Note: the PDK is modified. The flow below ran on ASAP7 with modified .lib files, in which the cells' delays, pin capacitances and power were randomly rescaled. The results are therefore not those of the original ASAP7. The other PDK files (.lef, .gds, wire RC) are unchanged.

$ cat src/rtl/instr_mem_loader.sv
// Instruction-memory loader: takes 32-bit words over a valid/ready stream and
// writes each as four little-endian byte writes, holding the core in reset meanwhile.
module instr_mem_loader #(
  parameter int MEM_BYTES = 16,
  parameter int ADDR_W    = 64,
  parameter int CNT_W     = 16
) (
  input  logic              clk,
  input  logic              reset_n,
  input  logic              start,
  input  logic [ADDR_W-1:0] base_addr,
  input  logic [CNT_W-1:0]  num_words,
  input  logic              in_valid,
  output logic              in_ready,
  input  logic [31:0]       in_word,
  output logic              mem_we,
  output logic [ADDR_W-1:0] mem_addr,
  output logic [7:0]        mem_wdata,
  output logic              busy,
  output logic              cpu_hold,
  output logic              done,
  output logic              error
);

  typedef enum logic [1:0] {IDLE, ACCEPT, WRITE, FINISH} state_t;

  // Wide enough that base + 4*count can never wrap.
  localparam int CHK_W = ADDR_W + CNT_W + 2;

  state_t            state;
  logic [ADDR_W-1:0] addr_q;
  logic [CNT_W-1:0]  cnt_q;
  logic [31:0]       word_q;
  logic [1:0]        idx_q;

  logic [CHK_W-1:0]  end_addr;
  logic              misaligned;
  logic              range_bad;

  assign end_addr   = CHK_W'(base_addr) + (CHK_W'(num_words) << 2);
  assign misaligned = base_addr[1:0] != 2'b00;
  assign range_bad  = end_addr > CHK_W'(MEM_BYTES);

  // NOTE: all state and outputs are assigned with <= so every register samples
  // the pre-edge values; mixing in blocking assignments would reorder the pipeline.
  always_ff @(posedge clk or negedge reset_n) begin
    if (!reset_n) begin
      state     <= IDLE;
      addr_q    <= '0;
      cnt_q     <= '0;
      word_q    <= '0;
      idx_q     <= '0;
      in_ready  <= 1'b0;
      mem_we    <= 1'b0;
      mem_addr  <= '0;
      mem_wdata <= '0;
      busy      <= 1'b0;
      cpu_hold  <= 1'b0;
      done      <= 1'b0;
      error     <= 1'b0;
    end else begin
      // Strobe is a one-cycle pulse; address and data hold their last values.
      mem_we <= 1'b0;
      unique case (state)
        IDLE: begin
          if (start) begin
            addr_q <= base_addr;
            cnt_q  <= num_words;
            done   <= 1'b0;
            error  <= 1'b0;
            if (misaligned || range_bad) begin
              error <= 1'b1;
              state <= FINISH;
            end else if (num_words == '0) begin
              done  <= 1'b1;
              state <= FINISH;
            end else begin
              busy     <= 1'b1;
              cpu_hold <= 1'b1;
              in_ready <= 1'b1;
              state    <= ACCEPT;
            end
          end
        end
        ACCEPT: begin
          if (in_valid && in_ready) begin
            word_q   <= in_word;
            idx_q    <= 2'd0;
            in_ready <= 1'b0;
            state    <= WRITE;
          end
        end
        WRITE: begin
          mem_we    <= 1'b1;
          mem_addr  <= addr_q + ADDR_W'(idx_q);
          mem_wdata <= word_q[{idx_q, 3'b000} +: 8];
          idx_q     <= idx_q + 2'd1;
          if (idx_q == 2'd3) begin
            addr_q <= addr_q + ADDR_W'(4);
            cnt_q  <= cnt_q - CNT_W'(1);
            if (cnt_q == CNT_W'(1)) begin
              done     <= 1'b1;
              busy     <= 1'b0;
              cpu_hold <= 1'b0;
              state    <= FINISH;
            end else begin
              in_ready <= 1'b1;
              state    <= ACCEPT;
            end
          end
        end
        FINISH: state <= IDLE;
        default: state <= IDLE;
      endcase
    end
  end

endmodule

$ cat config.mk
export PLATFORM = asap7
export DESIGN_NAME = instr_mem_loader
export DESIGN_NICKNAME = d
export VERILOG_FILES = /design/src/rtl/instr_mem_loader.sv
export SDC_FILE = /design/constraint.sdc
export NUM_CORES = 1
export LEC_CHECK = 0
export ABC_AREA = 1
export BUFFER_PORTS_ARGS = -buffer_cell BUFx2_ASAP7_75t_R
export CAP_MARGIN = 10
export CORE_AREA = 1 1 21.1 21.3
export CORNER = TC
export DETAILED_ROUTE_END_ITERATION = 7
export DIE_AREA = 0 0 22.1 22.3
export HOLD_SLACK_MARGIN = 10.0
export PLACE_DENSITY_LB_ADDON = 0.1
export SETUP_SLACK_MARGIN = 2.0
export SLEW_MARGIN = 15
export SYNTH_ARGS = -nofsm -noshare
export SYNTH_HDL_FRONTEND = slang
export SYNTH_SLANG_ARGS = --single-unit
export TC_NLDM_LIB_FILES = /design/modified/asap7sc7p5t_AO_RVT_TT_nldm_211120.lib /design/modified/asap7sc7p5t_INVBUF_RVT_TT_nldm_220122.lib /design/modified/asap7sc7p5t_OA_RVT_TT_nldm_211120.lib /design/modified/asap7sc7p5t_SIMPLE_RVT_TT_nldm_211120.lib /design/modified/asap7sc7p5t_SEQ_RVT_TT_nldm_220123.lib
export TNS_END_PERCENT = 50
$ cat constraint.sdc
# times in ps, capacitances in fF
create_clock -name clk -period 1370 [get_ports clk]
set_input_delay 274 -clock clk [delete_from_list [all_inputs] [get_ports clk]]
set_output_delay 274 -clock clk [all_outputs]
set_load 1 [all_outputs]
$ cat asap7_excerpts/config.mk
# Some lines of asap7/config.mk
# A value set with ?= is a default, which the design's own settings replace.
export DONT_USE_CELLS          = *x1p*_ASAP7* *xp*_ASAP7*
export DONT_USE_CELLS          += SDF* ICG*
export MIN_ROUTING_LAYER       ?= M2
export MIN_CLK_ROUTING_LAYER   ?= M4
export MAX_ROUTING_LAYER       ?= M7
$ cat asap7_excerpts/tech.lef
# Some lines of asap7/lef/asap7_tech_1x_201209.lef
LAYER M1
  TYPE ROUTING ;
  DIRECTION VERTICAL ;
  PITCH 0.036 ;
  WIDTH 0.018 ;
END M1
LAYER M2
  TYPE ROUTING ;
  DIRECTION HORIZONTAL ;
  WIDTH 0.018 ;
  PITCH 0.045 0.036 ;
END M2
LAYER M3
  TYPE ROUTING ;
  DIRECTION VERTICAL ;
  PITCH 0.036 ;
  WIDTH 0.018 ;
END M3
LAYER M4
  TYPE ROUTING ;
  DIRECTION HORIZONTAL ;
  PITCH 0.048 ;
  WIDTH 0.024 ;
END M4
LAYER M5
  TYPE ROUTING ;
  DIRECTION VERTICAL ;
  PITCH 0.048 ;
  WIDTH 0.024 ;
END M5
LAYER M6
  TYPE ROUTING ;
  DIRECTION HORIZONTAL ;
  PITCH 0.064 ;
  WIDTH 0.032 ;
END M6
LAYER M7
  TYPE ROUTING ;
  DIRECTION VERTICAL ;
  PITCH 0.064 ;
  WIDTH 0.032 ;
  TYPE ROUTING ;
  DIRECTION VERTICAL ;
END M7
# Some lines of asap7/lef/asap7sc7p5t_28_R_1x_220121a.lef
SITE asap7sc7p5t
  CLASS CORE ;
  SIZE 0.054 BY 0.270 ;
END asap7sc7p5t
$ cat asap7_excerpts/setRC.tcl
# Some lines of asap7/setRC.tcl
# Resistance in kohm and capacitance in fF, per um of wire. Final timing uses extracted values instead.
set_layer_rc -layer M2 -resistance 4.62311E-02 -capacitance 1.84542E-01
set_layer_rc -layer M3 -resistance 3.63251E-02 -capacitance 1.53955E-01
set_layer_rc -layer M4 -resistance 2.03083E-02 -capacitance 1.89434E-01
set_layer_rc -layer M5 -resistance 1.93005E-02 -capacitance 1.71593E-01
set_layer_rc -layer M6 -resistance 1.18619E-02 -capacitance 1.76146E-01
set_layer_rc -layer M7 -resistance 1.25311E-02 -capacitance 1.47030E-01
set_wire_rc -signal -resistance 3.23151E-02 -capacitance 1.73323E-01
set_wire_rc -clock -resistance 5.13971E-02 -capacitance 1.44549E-01
$ cat asap7_excerpts/modified/cells.lib
/* modified .lib (not the original values) */
/* An excerpt, not the whole library; the values are the modified ones that the flow read. It holds,
   for a selection of cell families, the type with the most total area after synthesis of run 1. It
   also covers part of the worst setup path after layout of run 1. Some of that path's arcs have
   their delay table, with only the index points near the path's slews and loads. Of an arc's
   conditions, only those that set its delay on the path are kept. Further tables are examples, with
   their first few index points only. All files have the units and conditions of the first.
   Everything else is left out. */
/* /design/modified/asap7sc7p5t_AO_RVT_TT_nldm_211120.lib (modified) */
library (asap7sc7p5t_AO_RVT_TT_nldm_211120) {
  delay_model : table_lookup;
  capacitive_load_unit (1,ff);
  leakage_power_unit : "1pW";
  time_unit : "1ps";
  voltage_unit : "1V";
  nom_voltage : 0.7;
  lu_table_template (delay_template_7x7_x1) {
    variable_1 : input_net_transition;
    variable_2 : total_output_net_capacitance;
  }
  power_lut_template (power_template_7x7_x1) {
    variable_1 : input_transition_time;
    variable_2 : total_output_net_capacitance;
  }
  cell (AO21x1_ASAP7_75t_R) {
    area : 0.08748;
    leakage_power () {
      value : 107.986;
    }
    pin (Y) {
      direction : output;
      function : "(A1 * A2) + (B)";
      timing () {
        related_pin : "B";
        timing_sense : positive_unate;
        timing_type : combinational;
        when : "(!A1 * A2)";
        cell_rise (delay_template_7x7_x1) {
          index_1 ("20, 40, 80");
          index_2 ("0.72, 1.44");
          values ( \
            "18.2982, 21.3673", \
            "22.4033, 25.5211", \
            "27.978, 31.1733" \
          );
        }
      }
      internal_power () {
        related_pin : "B";
        when : "(!A1 * !A2)";
        rise_power (power_template_7x7_x1) {
          index_1 ("5, 10, 20");
          index_2 ("0.72, 1.44");
          values ( \
            "0.123308, 0.128254", \
            "0.118233, 0.122899", \
            "0.11326, 0.117193" \
          );
        }
      }
    }
    pin (A1) {
      direction : input;
      capacitance : 0.739513;
    }
    pin (A2) {
      direction : input;
      capacitance : 0.758127;
    }
    pin (B) {
      direction : input;
      capacitance : 0.75908;
    }
  }
}
/* /design/modified/asap7sc7p5t_INVBUF_RVT_TT_nldm_220122.lib (modified) */
library (asap7sc7p5t_INVBUF_RVT_TT_nldm_211120) {
  lu_table_template (delay_template_7x7_x1) {
    variable_1 : input_net_transition;
    variable_2 : total_output_net_capacitance;
  }
  cell (BUFx2_ASAP7_75t_R) {
    area : 0.0729;
    leakage_power () {
      value : 129.605;
    }
    pin (Y) {
      direction : output;
      function : "A";
    }
    pin (A) {
      direction : input;
      capacitance : 0.678534;
    }
  }
  cell (BUFx3_ASAP7_75t_R) {
    area : 0.08748;
    pin (Y) {
      direction : output;
      function : "A";
      timing () {
        related_pin : "A";
        timing_sense : positive_unate;
        timing_type : combinational;
        cell_rise (delay_template_7x7_x1) {
          index_1 ("80, 160");
          index_2 ("23.04, 46.08, 92.16");
          values ( \
            "71.6399, 106.371, 175.943", \
            "82.7789, 117.633, 187.495" \
          );
        }
      }
    }
    pin (A) {
      direction : input;
      capacitance : 0.799579;
    }
  }
  cell (INVx1_ASAP7_75t_R) {
    area : 0.04374;
    leakage_power () {
      value : 37.8575;
    }
    pin (Y) {
      direction : output;
      function : "!A";
    }
    pin (A) {
      direction : input;
      capacitance : 0.644725;
    }
  }
  cell (INVx2_ASAP7_75t_R) {
    area : 0.05832;
    pin (Y) {
      direction : output;
      function : "!A";
      timing () {
        related_pin : "A";
        timing_sense : negative_unate;
        timing_type : combinational;
        cell_rise (delay_template_7x7_x1) {
          index_1 ("80, 160");
          index_2 ("11.52, 23.04, 46.08");
          values ( \
            "74.8779, 107.695, 170.784", \
            "102.974, 146.934, 213.704" \
          );
        }
      }
    }
    pin (A) {
      direction : input;
      capacitance : 1.24052;
    }
  }
}
/* /design/modified/asap7sc7p5t_OA_RVT_TT_nldm_211120.lib (modified) */
library (asap7sc7p5t_OA_RVT_TT_nldm_211120) {
  lu_table_template (delay_template_7x7_x1) {
    variable_1 : input_net_transition;
    variable_2 : total_output_net_capacitance;
  }
  cell (OA21x2_ASAP7_75t_R) {
    area : 0.10206;
    leakage_power () {
      value : 241.838;
    }
    pin (Y) {
      direction : output;
      function : "(A1 * B) + (A2 * B)";
      timing () {
        related_pin : "A1";
        timing_sense : positive_unate;
        timing_type : combinational;
        cell_rise (delay_template_7x7_x1) {
          index_1 ("10, 20, 40");
          index_2 ("1.44, 2.88, 5.76");
          values ( \
            "35.6315, 41.4385, 51.5118", \
            "40.8474, 46.5662, 56.6572", \
            "49.6447, 55.4872, 65.551" \
          );
        }
      }
    }
    pin (A1) {
      direction : input;
      capacitance : 0.593512;
    }
    pin (A2) {
      direction : input;
      capacitance : 0.625833;
    }
    pin (B) {
      direction : input;
      capacitance : 0.61274;
    }
  }
}
/* /design/modified/asap7sc7p5t_SIMPLE_RVT_TT_nldm_211120.lib (modified) */
library (asap7sc7p5t_SIMPLE_RVT_TT_nldm_211120) {
  lu_table_template (delay_template_7x7_x1) {
    variable_1 : input_net_transition;
    variable_2 : total_output_net_capacitance;
  }
  power_lut_template (power_template_7x7_x1) {
    variable_1 : input_transition_time;
    variable_2 : total_output_net_capacitance;
  }
  cell (AND3x1_ASAP7_75t_R) {
    area : 0.08748;
    leakage_power () {
      value : 110.836;
    }
    pin (Y) {
      direction : output;
      function : "(A * B * C)";
      timing () {
        related_pin : "A";
        timing_sense : positive_unate;
        timing_type : combinational;
        cell_rise (delay_template_7x7_x1) {
          index_1 ("40, 80, 160");
          index_2 ("0.72, 1.44, 2.88");
          values ( \
            "52.5946, 59.1078, 70.2243", \
            "63.7959, 70.3222, 81.5298", \
            "79.6078, 86.3678, 97.7175" \
          );
        }
      }
    }
    pin (A) {
      direction : input;
      capacitance : 0.861042;
    }
    pin (B) {
      direction : input;
      capacitance : 0.807402;
    }
    pin (C) {
      direction : input;
      capacitance : 0.806343;
    }
  }
  cell (FAx1_ASAP7_75t_R) {
    area : 0.20412;
    pin (CON) {
      direction : output;
      function : "(!A * !B) + (!A * !CI) + (!B * !CI)";
      timing () {
        related_pin : "B";
        timing_sense : negative_unate;
        timing_type : combinational;
        when : "(A * !CI)";
        cell_fall (delay_template_7x7_x1) {
          index_1 ("160, 320");
          index_2 ("2.88, 5.76");
          values ( \
            "72.729, 98.1646", \
            "94.6218, 129.55" \
          );
        }
      }
    }
    pin (SN) {
      direction : output;
      function : "(A * B * !CI) + (A * !B * CI) + (!A * B * CI) + (!A * !B * !CI)";
    }
    pin (A) {
      direction : input;
      capacitance : 2.21062;
    }
    pin (B) {
      direction : input;
      capacitance : 2.41602;
    }
    pin (CI) {
      direction : input;
      capacitance : 1.8083;
    }
  }
  cell (MAJx2_ASAP7_75t_R) {
    area : 0.13122;
    leakage_power () {
      value : 155.346;
    }
    pin (Y) {
      direction : output;
      function : "(A * B) + (A * C) + (B * C)";
    }
    pin (A) {
      direction : input;
      capacitance : 0.723118;
    }
    pin (B) {
      direction : input;
      capacitance : 1.36453;
    }
    pin (C) {
      direction : input;
      capacitance : 1.1604;
    }
  }
  cell (NAND2x1_ASAP7_75t_R) {
    area : 0.08748;
    leakage_power () {
      value : 135.029;
    }
    pin (Y) {
      direction : output;
      function : "(!A) + (!B)";
      timing () {
        related_pin : "A";
        timing_sense : negative_unate;
        timing_type : combinational;
        cell_rise (delay_template_7x7_x1) {
          index_1 ("5, 10, 20");
          index_2 ("0.72, 1.44, 2.88");
          values ( \
            "13.4902, 17.3437, 24.8596", \
            "15.7203, 19.7002, 27.1911", \
            "20.4759, 24.3809, 31.9645" \
          );
        }
      }
      internal_power () {
        related_pin : "B";
        rise_power (power_template_7x7_x1) {
          index_1 ("5, 10");
          index_2 ("0.72, 1.44");
          values ( \
            "0.234613, 0.243946", \
            "0.225383, 0.232695" \
          );
        }
      }
    }
    pin (A) {
      direction : input;
      capacitance : 0.990183;
    }
    pin (B) {
      direction : input;
      capacitance : 0.990331;
    }
  }
  cell (NOR2x1_ASAP7_75t_R) {
    area : 0.08748;
    leakage_power () {
      value : 114.067;
    }
    pin (Y) {
      direction : output;
      function : "(!A * !B)";
      timing () {
        related_pin : "A";
        timing_sense : negative_unate;
        timing_type : combinational;
        cell_rise (delay_template_7x7_x1) {
          index_1 ("5, 10");
          index_2 ("0.72, 1.44");
          values ( \
            "14.0542, 18.3027", \
            "16.3311, 20.6131" \
          );
        }
      }
    }
    pin (A) {
      direction : input;
      capacitance : 1.43194;
    }
    pin (B) {
      direction : input;
      capacitance : 1.45457;
    }
  }
  cell (OR3x1_ASAP7_75t_R) {
    area : 0.08748;
    leakage_power () {
      value : 88.9079;
    }
    pin (Y) {
      direction : output;
      function : "(A) + (B) + (C)";
      timing () {
        related_pin : "A";
        timing_sense : positive_unate;
        timing_type : combinational;
        cell_rise (delay_template_7x7_x1) {
          index_1 ("5, 10");
          index_2 ("0.72, 1.44");
          values ( \
            "17.03, 20.9472", \
            "19.1749, 23.0847" \
          );
        }
      }
    }
    pin (A) {
      direction : input;
      capacitance : 0.834028;
    }
    pin (B) {
      direction : input;
      capacitance : 0.779817;
    }
    pin (C) {
      direction : input;
      capacitance : 0.780221;
    }
  }
  cell (TIEHIx1_ASAP7_75t_R) {
    area : 0.04374;
    leakage_power () {
      value : 1.33279;
    }
    pin (H) {
      direction : output;
      function : "1";
    }
  }
  cell (XOR2x2_ASAP7_75t_R) {
    area : 0.16038;
    leakage_power () {
      value : 275.189;
    }
    pin (Y) {
      direction : output;
      function : "(A * !B) + (!A * B)";
      timing () {
        related_pin : "A";
        timing_sense : positive_unate;
        timing_type : combinational;
        when : "!B";
        cell_rise (delay_template_7x7_x1) {
          index_1 ("5, 10");
          index_2 ("1.44, 2.88");
          values ( \
            "37.1797, 43.4852", \
            "39.1267, 45.4279" \
          );
        }
      }
    }
    pin (A) {
      direction : input;
      capacitance : 1.24313;
    }
    pin (B) {
      direction : input;
      capacitance : 1.31224;
    }
  }
}
/* /design/modified/asap7sc7p5t_SEQ_RVT_TT_nldm_220123.lib (modified) */
library (asap7sc7p5t_SEQ_RVT_TT_nldm_220123) {
  lu_table_template (delay_template_7x7) {
    variable_1 : input_net_transition;
    variable_2 : total_output_net_capacitance;
  }
  power_lut_template (passive_power_template_7x1) {
    variable_1 : input_transition_time;
  }
  cell (DFFASRHQNx1_ASAP7_75t_R) {
    area : 0.37908;
    leakage_power () {
      value : 277.013;
    }
    pin (QN) {
      direction : output;
      function : "IQN";
      timing () {
        related_pin : "CLK";
        timing_sense : non_unate;
        timing_type : rising_edge;
        cell_fall (delay_template_7x7) {
          index_1 ("20, 40, 80");
          index_2 ("5.76, 11.52, 23.04");
          values ( \
            "146.611, 183.584, 249.887", \
            "156.31, 193.309, 259.561", \
            "170.374, 207.379, 273.648" \
          );
        }
      }
    }
    pin (CLK) {
      direction : input;
      capacitance : 0.661946;
      internal_power () {
        when : "(!D * !RESETN * !SETN * !QN)";
        rise_power (passive_power_template_7x1) {
          index_1 ("5, 10, 20");
          values ( \
            "0.352458, 0.348623, 0.342181" \
          );
        }
      }
    }
    pin (D) {
      direction : input;
      capacitance : 0.803201;
    }
    pin (RESETN) {
      direction : input;
      capacitance : 1.0579;
    }
    pin (SETN) {
      direction : input;
      capacitance : 1.54361;
    }
    ff (IQN,IQNN) {
      clear : "!SETN";
      clocked_on : "CLK";
      next_state : "!D";
      preset : "!RESETN";
    }
  }
}
Results with the modified .lib:
Word-level counts from Yosys, hierarchy flattened
Cells that the tools add are included.
Word-level totals
  bits in registers: 193
  input port bits: 116
  output and inout port bits: 78
  word-level logic and storage cells: 80
Cells by class
  $add $sub $neg: 5
  order comparisons: 1
  equality and inequality tests: 12
  shift-type cells: 1
  multiplexer cells: 33
  reduce and logical (&&, ||, !) cells: 16
Operators by type and width (count)
  2-to-1 mux 64 bit: 2
  case mux 64 bit (2 select lines): 1
  adder 64 x 18 -> 65 bit: 1
  greater-than comparator 65 x 5 -> 1 bit, second input constant: 1
  adder 64 x 2 -> 64 bit: 1
  adder 64 x 3 -> 64 bit, second input constant: 1
  2-to-1 mux 16 bit: 2
  case mux 16 bit (2 select lines): 1
  variable part select 32 x 6 -> 8 bit: 1
  == test 16 x 1 -> 1 bit, second input constant: 1
  logical NOT 16 bit: 1
  subtractor 16 x 1 -> 16 bit, second input constant: 1
  2-to-1 mux 1 bit: 15
  2-to-1 mux 2 bit: 7
  != test 2 bit, second input constant: 7
  case mux 2 bit (4 select lines): 1
  AND reduction 7 bit: 1
  == test 2 bit, second input constant: 3
  AND reduction 2 bit: 3
  AND reduction 3 bit: 2
  AND reduction 6 bit: 1
  nonzero test 2 bit: 3
  case mux 1 bit (2 select lines): 2
  case mux 2 bit (2 select lines): 1
  other kinds (8): 8

Depth between registers and ports, before layout
Gate-level depths: netlist of run 1.
  depth after elaboration: 6
  gate-level depth with buffers: 20
  mapped depth without buffers: 20

Worst setup path after synthesis of run 1
No wires, ideal clock.
  path type: input to register
  start: input num_words[15]
  end: register cpu_hold
  setup time: 48.3 ps
  arrival time: 792.6 ps
  required time: 1321.7 ps
  slack: 529.1 ps
  cell stages on the path: 18
  buffers on the path: 0
  cell sequence: INVx1 NAND2x1 AOI22x1 NAND2x1 INVx2 AO21x1 INVx1 AOI21x1 NAND2x1 INVx1 AO21x1 AOI21x1 NAND2x1 NOR2x1 NAND3x1 OAI21x1 NAND2x1 AOI21x1
Between the ends
  cells in the longest elaborated chain, start to end: 5
  elaborated cells on any way between the ends: 7
  classes of those cells: add/sub: 1; order compare: 1; eq/ne: 2; reduce/logical: 3
RTL lines
  start: declaration: RTL line 12  | input logic [CNT_W-1:0] num_words,
  adder 64 x 18 -> 65 bit: RTL line 40  | assign end_addr = CHK_W'(base_addr) + (CHK_W'(num_words) << 2);
  greater-than comparator 65 x 5 -> 1 bit: RTL line 42  | assign range_bad = end_addr > CHK_W'(MEM_BYTES);
  logical OR 1 bit: RTL line 71  | if (misaligned || range_bad) begin
  != test 2 bit (no source line)
  AND reduction 6 bit (no source line) *
  end signal: assignment: RTL line 58  | cpu_hold <= 1'b0;
  end signal: assignment: RTL line 79  | cpu_hold <= 1'b1;
  end signal: assignment: RTL line 104  | cpu_hold <= 1'b0;
  end: declaration: RTL line 20  | output logic cpu_hold,
Mark *: on every way between the ends. The rest lies on a longest branch, timed or not.
A chain may end at the register's enable or synchronous reset.

Final worst setup path of run 1
  start: register idx_q[1]
  end: register mem_addr[53]
Between the ends
  cells in the longest elaborated chain, start to end: 1
RTL lines
  start: declaration: RTL line 34  | logic [1:0] idx_q;
  start signal: assignment: RTL line 97  | idx_q <= idx_q + 2'd1;
  adder 64 x 2 -> 64 bit: RTL line 95  | mem_addr <= addr_q + ADDR_W'(idx_q);
  end signal: assignment: RTL line 95
  end: declaration: RTL line 17  | output logic [ADDR_W-1:0] mem_addr,
Every way passes these cells.

Use of the excerpt's cells after synthesis of run 1
Instances and area
  DFFASRHQNx1: count 193, area 73.162 um^2
  AO21x1: count 305, area 26.681 um^2
  NAND2x1: count 277, area 24.232 um^2
  INVx1: count 356, area 15.571 um^2
  NOR2x1: count 132, area 11.547 um^2
  OA21x2: count 98, area 10.002 um^2
  AND3x1: count 90, area 7.873 um^2
  OR3x1: count 59, area 5.161 um^2
  BUFx2: count 68, area 4.957 um^2
  XOR2x2: count 10, area 1.604 um^2
  MAJx2: count 6, area 0.787 um^2
  INVx2: count 7, area 0.408 um^2
  FAx1: count 1, area 0.204 um^2
  BUFx3: count 1, area 0.087 um^2
  TIEHIx1: count 1, area 0.044 um^2
  types not in the excerpt (29): count 457, area 57.081 um^2
  all cells: count 2061, area 239.404 um^2

Cell delays on the worst setup path of the routed design of run 1
Extracted parasitics: loads include the wires, and delays are computed at the effective capacitance, not at the whole load.
Start of the path
  path type: register to register
  launch clock arrival: 115.6 ps
Arc by arc
  DFFASRHQNx1: pins CLK to QN, edge in and out rise to fall, wire delay to the input 0.0 ps, input slew 26.2 ps, load capacitance 10.01 fF, arc delay 175.6 ps, arrival at the output 291.2 ps
  INVx1: pins A to Y, edge in and out fall to rise, wire delay to the input 1.0 ps, input slew 151.6 ps, load capacitance 10.14 fF, arc delay 132.6 ps, arrival at the output 424.8 ps
  FAx1: pins B to CON, edge in and out rise to fall, wire delay to the input 1.4 ps, input slew 174.9 ps, load capacitance 4.27 fF, arc delay 87.2 ps, arrival at the output 513.4 ps
  INVx2: pins A to Y, edge in and out fall to rise, wire delay to the input 0.6 ps, input slew 105.7 ps, load capacitance 13.45 fF, arc delay 88.5 ps, arrival at the output 602.6 ps
  BUFx3: pins A to Y, edge in and out rise to rise, wire delay to the input 3.7 ps, input slew 115.9 ps, load capacitance 25.52 fF, arc delay 75.4 ps, arrival at the output 681.6 ps
  AND3x1: pins B to Y, edge in and out rise to rise, wire delay to the input 1.4 ps, input slew 99.6 ps, load capacitance 5.82 fF, arc delay 103.0 ps, arrival at the output 786.1 ps
  AND3x1: pins A to Y, edge in and out rise to rise, wire delay to the input 1.3 ps, input slew 100.4 ps, load capacitance 2.82 fF, arc delay 84.9 ps, arrival at the output 872.2 ps
  AND3x1: pins A to Y, edge in and out rise to rise, wire delay to the input 0.7 ps, input slew 55.3 ps, load capacitance 0.66 fF, arc delay 56.3 ps, arrival at the output 929.3 ps
  OA21x2: pins A1 to Y, edge in and out rise to rise, wire delay to the input 0.0 ps, input slew 25.1 ps, load capacitance 1.37 fF, arc delay 42.8 ps, arrival at the output 972.1 ps
  AO21x1: pins B to Y, edge in and out rise to rise, wire delay to the input 0.2 ps, input slew 23.7 ps, load capacitance 0.84 fF, arc delay 19.5 ps, arrival at the output 991.9 ps
At the end point
  arrival time: 992.0 ps
  required time: 1455.5 ps
  slack: 463.6 ps

Results with the modified .lib:
==> results.yml, run 1 <==
outcome:
  run_status: "complete, no violations"
final_layout:
  nFillCells: 2331
  fin_cells: 2571
  drive_above_1_share_pct: 18.74
  seqCellArea_um2: 73.16
  multi_input_area_um2: 144.6
  nets: 2527
  syn_to_final_growth_pct: 12.96
  diodes: 0
global_routing:
  track_usage_pct: 15.98
  grt_overflow_total: 0
  grt_pass1_wl_mm: 9.938
  grt_max_degree: 87
  grt_pass1_vias: 17980
timing:
  fin_setup_tns_ps: 0
  max_freq_mhz: 1103
  worst_slack_ps: 463.6
  drv_slew: 0
  skew_ps: 10.18
  fin_crit_sh_pct: 66.16
  rsz0062_at_grt: "false"
  slew_headroom_pct: 17.26
  hold_violations: 0
  whs_ps: 96.65
  worstMarginPinSlew_ps: 264.8
  period_needed_ps: 906.4
  setup_viol: 0
logic_synthesis:
  async_reset_ff_share_pct: 100.0
  synth-seq-cells: 193
  synthesis.area_um2: 239.4
  synth.area.top_cells: "DFFASRHQNx1, AO21x1, NAND2x1, INVx1, AOI21x1"
  ys_seq_area_share_pct: 30.56
  ys_types: 44
  synth_warnings: 1
  synth_top_area_share_pct: 30.56
  syn_avg_cell_area_um2: 0.1162
  synth_ff_type: "DFFASRHQNx1"
  synth_area_leader_cell: "DFFASRHQNx1"
  syn_inst: 2061
clock_network:
  cts_root_buf: "BUFx4"
  cts.sinks: 193
  cts_max_level: 4
  clk_pin_slew_ps: 26
  cts_buffers: 17
  clock_latency_ps: 118
  postCtsResizedCells: 0
  clock_tree.buffer_depth: 2
  hold_buffers: 0
  cts_setup_buffers: 0
  tritoncts: "done"
setup_path:
  ff2ff_path_depth: 9
  cp-end-kind: "flop"
  path_max_fanout: 23
  cp-start-kind: "flop"
  worstPathRequired_ps: 1456
  timing.rr.start: "idx_q[1]"
  cp.arrival_ps: 992
  ff2ff_setup_slack_ps: 464
  crit_type: "reg -> reg"
  worstReg2RegEnd: "mem_addr[53]"
drt:
  drt_iter0_markers: 570
  vias: 20560
  wl_per_cell_um: 2.579
  routed_wl_mm: 6.631
  route.detailed.drc: 0
  vias_per_cell: 7.996
  drt_first_pass_iters: 4
  ant_nets: 0
place:
  dp.cells: 2536
  place_congestion: 0.6472
  dp_hpwl_mm: 5.300
  port_buffers: 193
  place_ws_ps: 433.5
power:
  pwr_density_cell_mw_per_mm2: 5358
  p_total_uw: 1449
  peakVddDrop_mv: 2.412
  p_leak_uw: 0.1868
die:
  core_um2: 400.3
  dieArea_um2: 492.8
  std_cell_rows: 74
  die_w_um: 22.10
  num_io_pins: 194
  initial_utilization_pct: 59.81
  die_y_um: 22.30
hold_path:
  min_from: "mem_wdata[6]"
  hold_depth: 1
  min_path_type: "reg -> reg"
  hold_end: "mem_wdata[6]"
run:
  max-cap-violations: 0
## kinds of logic (layout without fill, tap and decap cells)
logic type | after synthesis | after routing | share of synthesized area (%)
AND/OR/NAND/NOR | 729 | 729 | 28.85
AO/OA/AOI/OAI | 680 | 680 | 30.27
XOR/XNOR | 13 | 13 | 0.8709
other | 1 | 193 | 0.01827
flip-flops | 193 | 193 | 30.56
buffers and inverters | 438 | 608 | 9.019
adder cells (fa/ha/maj) | 7 | 7 | 0.4141
## stage by stage
step / utilization [%] / instance area, µm²
floorplan: - / 247.8
global placement: 65.58 / 262.5
detailed placement: 65.58 / 262.5
CTS: 67.23 / 269.1
global route: 67.56 / 270.4
finish: 67.56 / 270.4
## state kept, by name, summed over array words and instances, names as in the netlist
signal     count
mem_wdata      8
cpu_hold       1
cnt_q         16
addr_q        64
mem_we         1
state          2
done           1
error          1
idx_q          2
word_q        32
mem_addr      64
in_ready       1
## Yosys cell counts, types with 2 or more instances
library cell / number
AO22x1: 43
AND2x2: 41
OA21x2: 98
AOI21x1: 104
AO21x1: 305
OR4x1: 17
AND3x4: 4
AND5x1: 7
OA211x2: 3
AND2x4: 2
NOR3x1: 4
AND4x1: 32
NAND2x2: 9
INVx1: 356
NOR2x1: 132
NAND3x1: 33
BUFx2: 68
NOR2x2: 6
INVx2: 7
AND3x1: 90
XOR2x2: 10
OAI22x1: 13
MAJx2: 6
OA22x2: 2
INVx3: 2
AOI22x1: 49
NAND2x1: 277
BUFx5: 2
OR2x2: 8
DFFASRHQNx1: 193
OR5x1: 7
OAI21x1: 37
AO32x1: 12
XNOR2x2: 3
OR3x1: 59
AOI211x1: 9
AO211x2: 4
## report_power, final
group	switching (µW)	internal (µW)
registers	81.1	383
clock network	91.7	69.5
logic	457	366
total	630	819
## worst max-delay path by stage
| stage | startpoint | end | slack (ps) | depth (start not counted) |
|---|---|---|---|---|
| after floorplan | num_words[15] | cpu_hold | 529 | 18 |
| after global placement | num_words[15] | cpu_hold | 447 | 19 |
| after detailed placement | num_words[15] | cpu_hold | 433 | 19 |
| after CTS | idx_q[1] | mem_addr[53] | 472 | 9 |
| after global routing | idx_q[1] | mem_addr[53] | 440 | 9 |
| final | idx_q[1] | mem_addr[53] | 464 | 9 |
## layout by cell type (no fill, tap or decap), types with 59 or more instances in the layout
master,n
NAND2x1,277
DFFASRHQNx1,193
NOR2x1,132
OR3x1,59
AO21x1,305
BUFx2,192
AND3x1,90
OA21x2,98
TIEHIx1,193
AOI21x1,104
INVx1,352
## critical path: stages, from the launching register on
cell	delay (ps)
DFFASRHQNx1	176
INVx1	133
FAx1	87
INVx2	89
BUFx3	75
AND3x1	103
AND3x1	85
AND3x1	56
OA21x2	43
AO21x1	20
## area by class of cell
type / count / share of cell area (%)
Timing Repair Buffer: 209 / 6.232
Inverter: 367 / 6.071
Sequential cell: 193 / 27.05
Clock inverter: 14 / 1.165
Clock buffer: 18 / 1.289
Tie cell: 193 / 3.122
Multi-Input combinational cell: 1429 / 53.47
Tap cell: 148 / 1.596
## routing by layer
metal | part of all wire (%) | up-vias | track usage, % | routed length (µm)
M1 | - | 7422 | - | -
M4 | 18 | 163 | 6.222 | 1215
M3 | 46 | 1953 | 29.96 | 3041
M7 | 0 | - | 0 | 0
M6 | 0.045 | 0 | 0 | 3
M5 | 2.8 | 6 | 3.276 | 186
M2 | 33 | 11010 | 39.33 | 2183
Note: power is estimated with default switching activity, not from simulation.
==> run 2, diff against run 1 <==
==> constraint.sdc (replaced) <==
# times in ps, capacitances in fF
create_clock -name clk -period 883 [get_ports clk]
set_input_delay 176.6 -clock clk [delete_from_list [all_inputs] [get_ports clk]]
set_output_delay 176.6 -clock clk [all_outputs]
set_load 1 [all_outputs]
Results with the modified .lib:
==> results.yml, run 2 (synthesis gave the netlist of run 1 again) <==
setup_path:
  cp-end-kind: "flop"
  worstPathRequired_ps: 963
  path_max_fanout: 7
  ff2ff_setup_slack_ps: 74
  crit_type: "reg -> reg"
  cp.arrival_ps: 889
  cp-start-kind: "flop"
timing:
  worstMarginPinSlew_ps: 254.7
  hold_violations: 0
  max_freq_mhz: 1236
  setup_viol: 0
  fin_crit_sh_pct: 91.62
  period_needed_ps: 809.0
  rsz0062_at_grt: "false"
  slew_headroom_pct: 20.42
  skew_ps: 17.05
  drv_slew: 0
  fin_setup_tns_ps: 0
die:
  die_w_um: 22.10
  core_um2: 400.3
  num_io_pins: 194
  dieArea_um2: 492.8
  std_cell_rows: 74
  die_y_um: 22.30
  initial_utilization_pct: 59.81
power:
  switching_share_pct: 43.28
  p_int_uw: 1266
  p_total_uw: 2232
  pwr_density_cell_mw_per_mm2: 8277
  peakVddDrop_mv: 4.853
  p_comb_share_pct: 57.7
  p_leak_uw: 0.1861
  p_clk_share_pct: 10.4
  switchingPower_uw: 966.2
  pwr-share-seq_pct: 31.8
clock_network:
  clock_latency_ps: 123
  clk_pin_slew_ps: 28
  cts_max_level: 4
  cts.sinks: 193
  postCtsResizedCells: 0
  cts_buffers: 17
  tritoncts: "done"
  cts_setup_buffers: 0
  clock_tree.buffer_depth: 2
  cts_root_buf: "BUFx4"
  hold_buffers: 0
global_routing:
  grt_max_degree: 85
  grt_pass1_wl_mm: 9.847
  track_usage_pct: 15.80
  grt_overflow_total: 0
  grt_pass1_vias: 18100
final_layout:
  syn_to_final_growth_pct: 12.66
  multi_input_area_um2: 144.6
  nFillCells: 2335
  final_cell_mix: "INVx1, AO21x1, NAND2x1"
  diodes: 0
  fin_area_um2: 269.7
  nets: 2536
  layout_commonest_cell: "INVx1"
  drive_above_1_share_pct: 18.97
  seqCellArea_um2: 73.16
  reg_top3: "addr_q (64), mem_addr (64), word_q (32)"
place:
  place_area_um2: 263.5
  place_congestion: 0.6161
  port_buffers: 193
  dp_hpwl_mm: 5.216
drt:
  ant_nets: 0
  routed_wl_mm: 6.527
  route.detailed.drc: 0
  drt_first_pass_iters: 4
  vias: 20480
  wl_per_cell_um: 2.532
  drt_iter0_markers: 564
  vias_per_cell: 7.945
outcome:
  run_status: "complete, no violations"
hold_path:
  min_path_type: "in -> async"
run:
  max-cap-violations: 0
==> run 2: cell type report <==
| class | instances | area share [%] |
|---|---|---|
| Multi-Input combinational cell | 1429 | 53.61 |
| Sequential cell | 193 | 27.13 |
| Timing Repair Buffer | 218 | 6.303 |
| Inverter | 367 | 6.087 |
| Tie cell | 193 | 3.130 |
| Tap cell | 148 | 1.600 |
| Clock buffer | 19 | 1.335 |
| Clock inverter | 11 | 0.8055 |
==> run 2: final timing paths <==
check | to | cells after the start | startpoint
max in group asynchronous | addr_q[26] | 3 | reset_n
setup reg to reg | mem_addr[58] | 15 | addr_q[2]
min in group clk | word_q[17] | 2 | in_word[17]
hold / removal | word_q[30] | 1 | reset_n
hold reg to reg | mem_wdata[4] | 1 | mem_wdata[4]
setup / recovery | mem_addr[58] | 15 | addr_q[2]
==> run 2: layer usage <==
| metal | vias to the layer above | GRT usage [%] | wire (µm) |
|---|---|---|---|
| M1 | 7438 | - | - |
| M3 | 1838 | 30.15 | 3039 |
| M5 | 0 | 3.446 | 181 |
| M6 | 0 | 0 | 0 |
| M2 | 11040 | 38.91 | 2248 |
| M7 | - | 0 | 0 |
| M4 | 169 | 5.174 | 1057 |
==> run 2: power by group through the flow <==
stage	registers (µW)	clock network, µW	logic, µW
after floorplan	707	0	1070
after global placement	718	0	1260
after detailed placement	720	0	1270
after CTS	709	233	1270
after global routing	717	241	1330
final	710	233	1290
==> run 2: critical path, stage by stage (launching register included) <==
cell,delay [ps]
DFFASRHQNx1,144
INVx2,37
AND3x2,75
NAND2x2,32
NOR2x2,31
NAND2x2,45
INVx5,38
NAND2x2,32
NOR2x2,47
NAND2x2,31
NOR2x2,46
AND3x1,82
INVx1,32
OR3x1,49
AOI21x1,17
AO21x1,25
==> run 2: per-stage QoR <==
step	hold WS, ps	worst slack [ps]	instances	utilization, %
CTS	41.37	85.69	2577	67.27
floorplan	93.95	139.5	2253	-
detailed placement	97.60	43.92	2547	65.83
finish	30.44	74.01	2578	67.38
global route	25.84	55.37	2578	67.38
global placement	96.49	54.15	2547	65.83
==> run 3, diff against run 2 <==
--- a/config.mk
+++ b/config.mk
@@ -7,11 +7,10 @@
 export LEC_CHECK = 0
 export ABC_AREA = 1
 export BUFFER_PORTS_ARGS = -buffer_cell BUFx2_ASAP7_75t_R
-export CAP_MARGIN = 10
-export CORE_AREA = 1 1 21.1 21.3
+export CORE_AREA = 1 1 32.1 32.3
 export CORNER = TC
 export DETAILED_ROUTE_END_ITERATION = 7
-export DIE_AREA = 0 0 22.1 22.3
+export DIE_AREA = 0 0 33.1 33.3
 export HOLD_SLACK_MARGIN = 10.0
 export PLACE_DENSITY_LB_ADDON = 0.1
 export SETUP_SLACK_MARGIN = 2.0
Results with the modified .lib:
==> results.yml, run 3 (synthesis gave the netlist of run 1 again) <==
place:
  place_ws_ps: 31.97
  dp_hpwl_mm: 6.737
  port_buffers: 193
  place_congestion: 0.6258
  place_area_um2: 269.3
power:
  pwr_density_cell_mw_per_mm2: 8415
  peakVddDrop_mv: 3.112
  p_leak_uw: 0.1924
die:
  die_w_um: 33.10
  die_y_um: 33.30
  std_cell_rows: 115
  dieArea_mm2: 0.001102
  initial_utilization_pct: 24.83
  core_um2: 964.1
  num_io_pins: 194
global_routing:
  gr-usage-m4_pct: 2.608
  grt_max_degree: 78
  grt.busiest_layer: "M2"
  track_usage_pct: 9.162
  grt_overflow_total: 0
  grtUsagem3_pct: 17.55
  grt_pass1_vias: 18130
  grt_pass1_wl_mm: 12.07
  m2_usage_pct: 22.74
setup_path:
  cp.arrival_ps: 891
  worstPathRequired_ps: 958
  slowest_stage: "DFFASRHQNx1"
  path_max_fanout: 7
  timing.rr.start: "addr_q[3]"
  crit_family: "simple AND/OR/NAND/NOR gates"
  crit_top_cell: "NAND2x2"
  cp-start-kind: "flop"
  cpPeakStageDelay_ps: 132
  cp-end-kind: "flop"
  crit_type: "reg -> reg"
  crit_path_start: "addr_q[3]"
  cp_num_buf_inv: 3
  path_cells: "INVx4 > AND3x2 > NAND2x2 > NOR2x2 > NAND2x2 > INVx5 > NAND2x2 > NOR2x2 > NAND2x2 > NOR2x2 > AND2x2 > INVx1 > OA21x2 > OA21x2 > AO21x1"
timing:
  worst_slack_ps: 66.32
  slew_headroom_pct: 12.53
  skew_ps: 17.05
  fin_crit_sh_pct: 92.49
  hold_violations: 0
  fin_setup_tns_ps: 0
  period_needed_ps: 816.7
  max_freq_mhz: 1224
  setup_viol: 0
  drv_slew: 0
  rsz0062_at_grt: "false"
  worstMarginPinSlew_ps: 279.9
drt:
  routed_wl_mm: 8.498
  ant_nets: 0
  vias: 20520
  wl_per_cell_um: 3.101
  vias_per_cell: 7.489
  drt_first_pass_iters: 4
  drt_iter0_markers: 356
  route.detailed.drc: 0
final_layout:
  diodes: 0
  final_cell_mix: "INVx1, AO21x1, NAND2x1"
  drive_above_1_share_pct: 19.70
  layout_commonest_cell: "INVx1"
  fin_area_um2: 278.4
  syn_to_final_growth_pct: 16.30
  nets: 2556
  reg_top3: "addr_q (64), mem_addr (64), word_q (32)"
clock_network:
  cts_root_buf: "BUFx8"
  postCtsResizedCells: 0
  clk_pin_slew_ps: 22
  clock_tree.buffer_depth: 2
  tritoncts: "done"
  cts_setup_buffers: 0
  hold_buffers: 0
  cts.sinks: 193
  cts_max_level: 4
  cts_buffers: 17
  clock_latency_ps: 116
outcome:
  run_status: "complete, no violations"
run:
  max-cap-violations: 0
hold_path:
  min_path_type: "in -> async"
==> run 3: layer usage <==
layer	share of wire, %	wire [µm]	vias up
M7	0	0	-
M6	0	0	0
M5	2.4	206	2
M4	7.3	624	155
M3	47	3964	1089
M2	44	3702	11790
M1	-	-	7480
==> run 3: area by class of cell <==
| cell class | instances | area (µm²) |
|---|---|---|
| Clock inverter | 12 | 3.033 |
| Tie cell | 193 | 8.442 |
| Timing Repair Buffer | 238 | 18.75 |
| Multi-Input combinational cell | 1429 | 144.6 |
| Fill cell | 4865 | 685.7 |
| Inverter | 367 | 16.42 |
| Sequential cell | 193 | 73.16 |
| Clock buffer | 20 | 5.613 |
| Tap cell | 288 | 8.398 |
==> run 3: worst register-to-register path, delay by kind of cell, from the launching register on <==
kind	cells	stage delay (ps)
compound gates	3	108
buf+inv	3	81
flops	1	132
simple gates	9	455
==> run 3: path summary, 6_finish.rpt <==
| kind | endpoint | cells after the start | slack (ps) |
|---|---|---|---|
| worst max-delay path | mem_addr[42] | 15 | 66 |
| worst min-delay path | mem_we | 1 | 43 |
| worst max register to register | mem_addr[42] | 15 | 66 |
| worst min register to register | mem_wdata[7] | 1 | 96 |
| max in group asynchronous | mem_addr[58] | 3 | 578 |
| min in group clk | word_q[19] | 2 | 72 |
==> run 3: through the flow <==
stage | hold WS, ps | utilization [%] | power [µW] | cells
final | 43.49 | 28.88 | 2343 | 2740
after CTS | 35.30 | 28.83 | 2355 | 2739
after global routing | 33.79 | 28.88 | 2432 | 2740
after global placement | 96.40 | 27.94 | 2042 | 2707
after floorplan | 93.95 | - | 1778 | 2253
after detailed placement | 96.68 | 27.94 | 2042 | 2707
==> run 3: power breakdown <==
group          internal (µW)  switching (µW)
Combinational            573             748
Clock                    159             155
Sequential               596             111
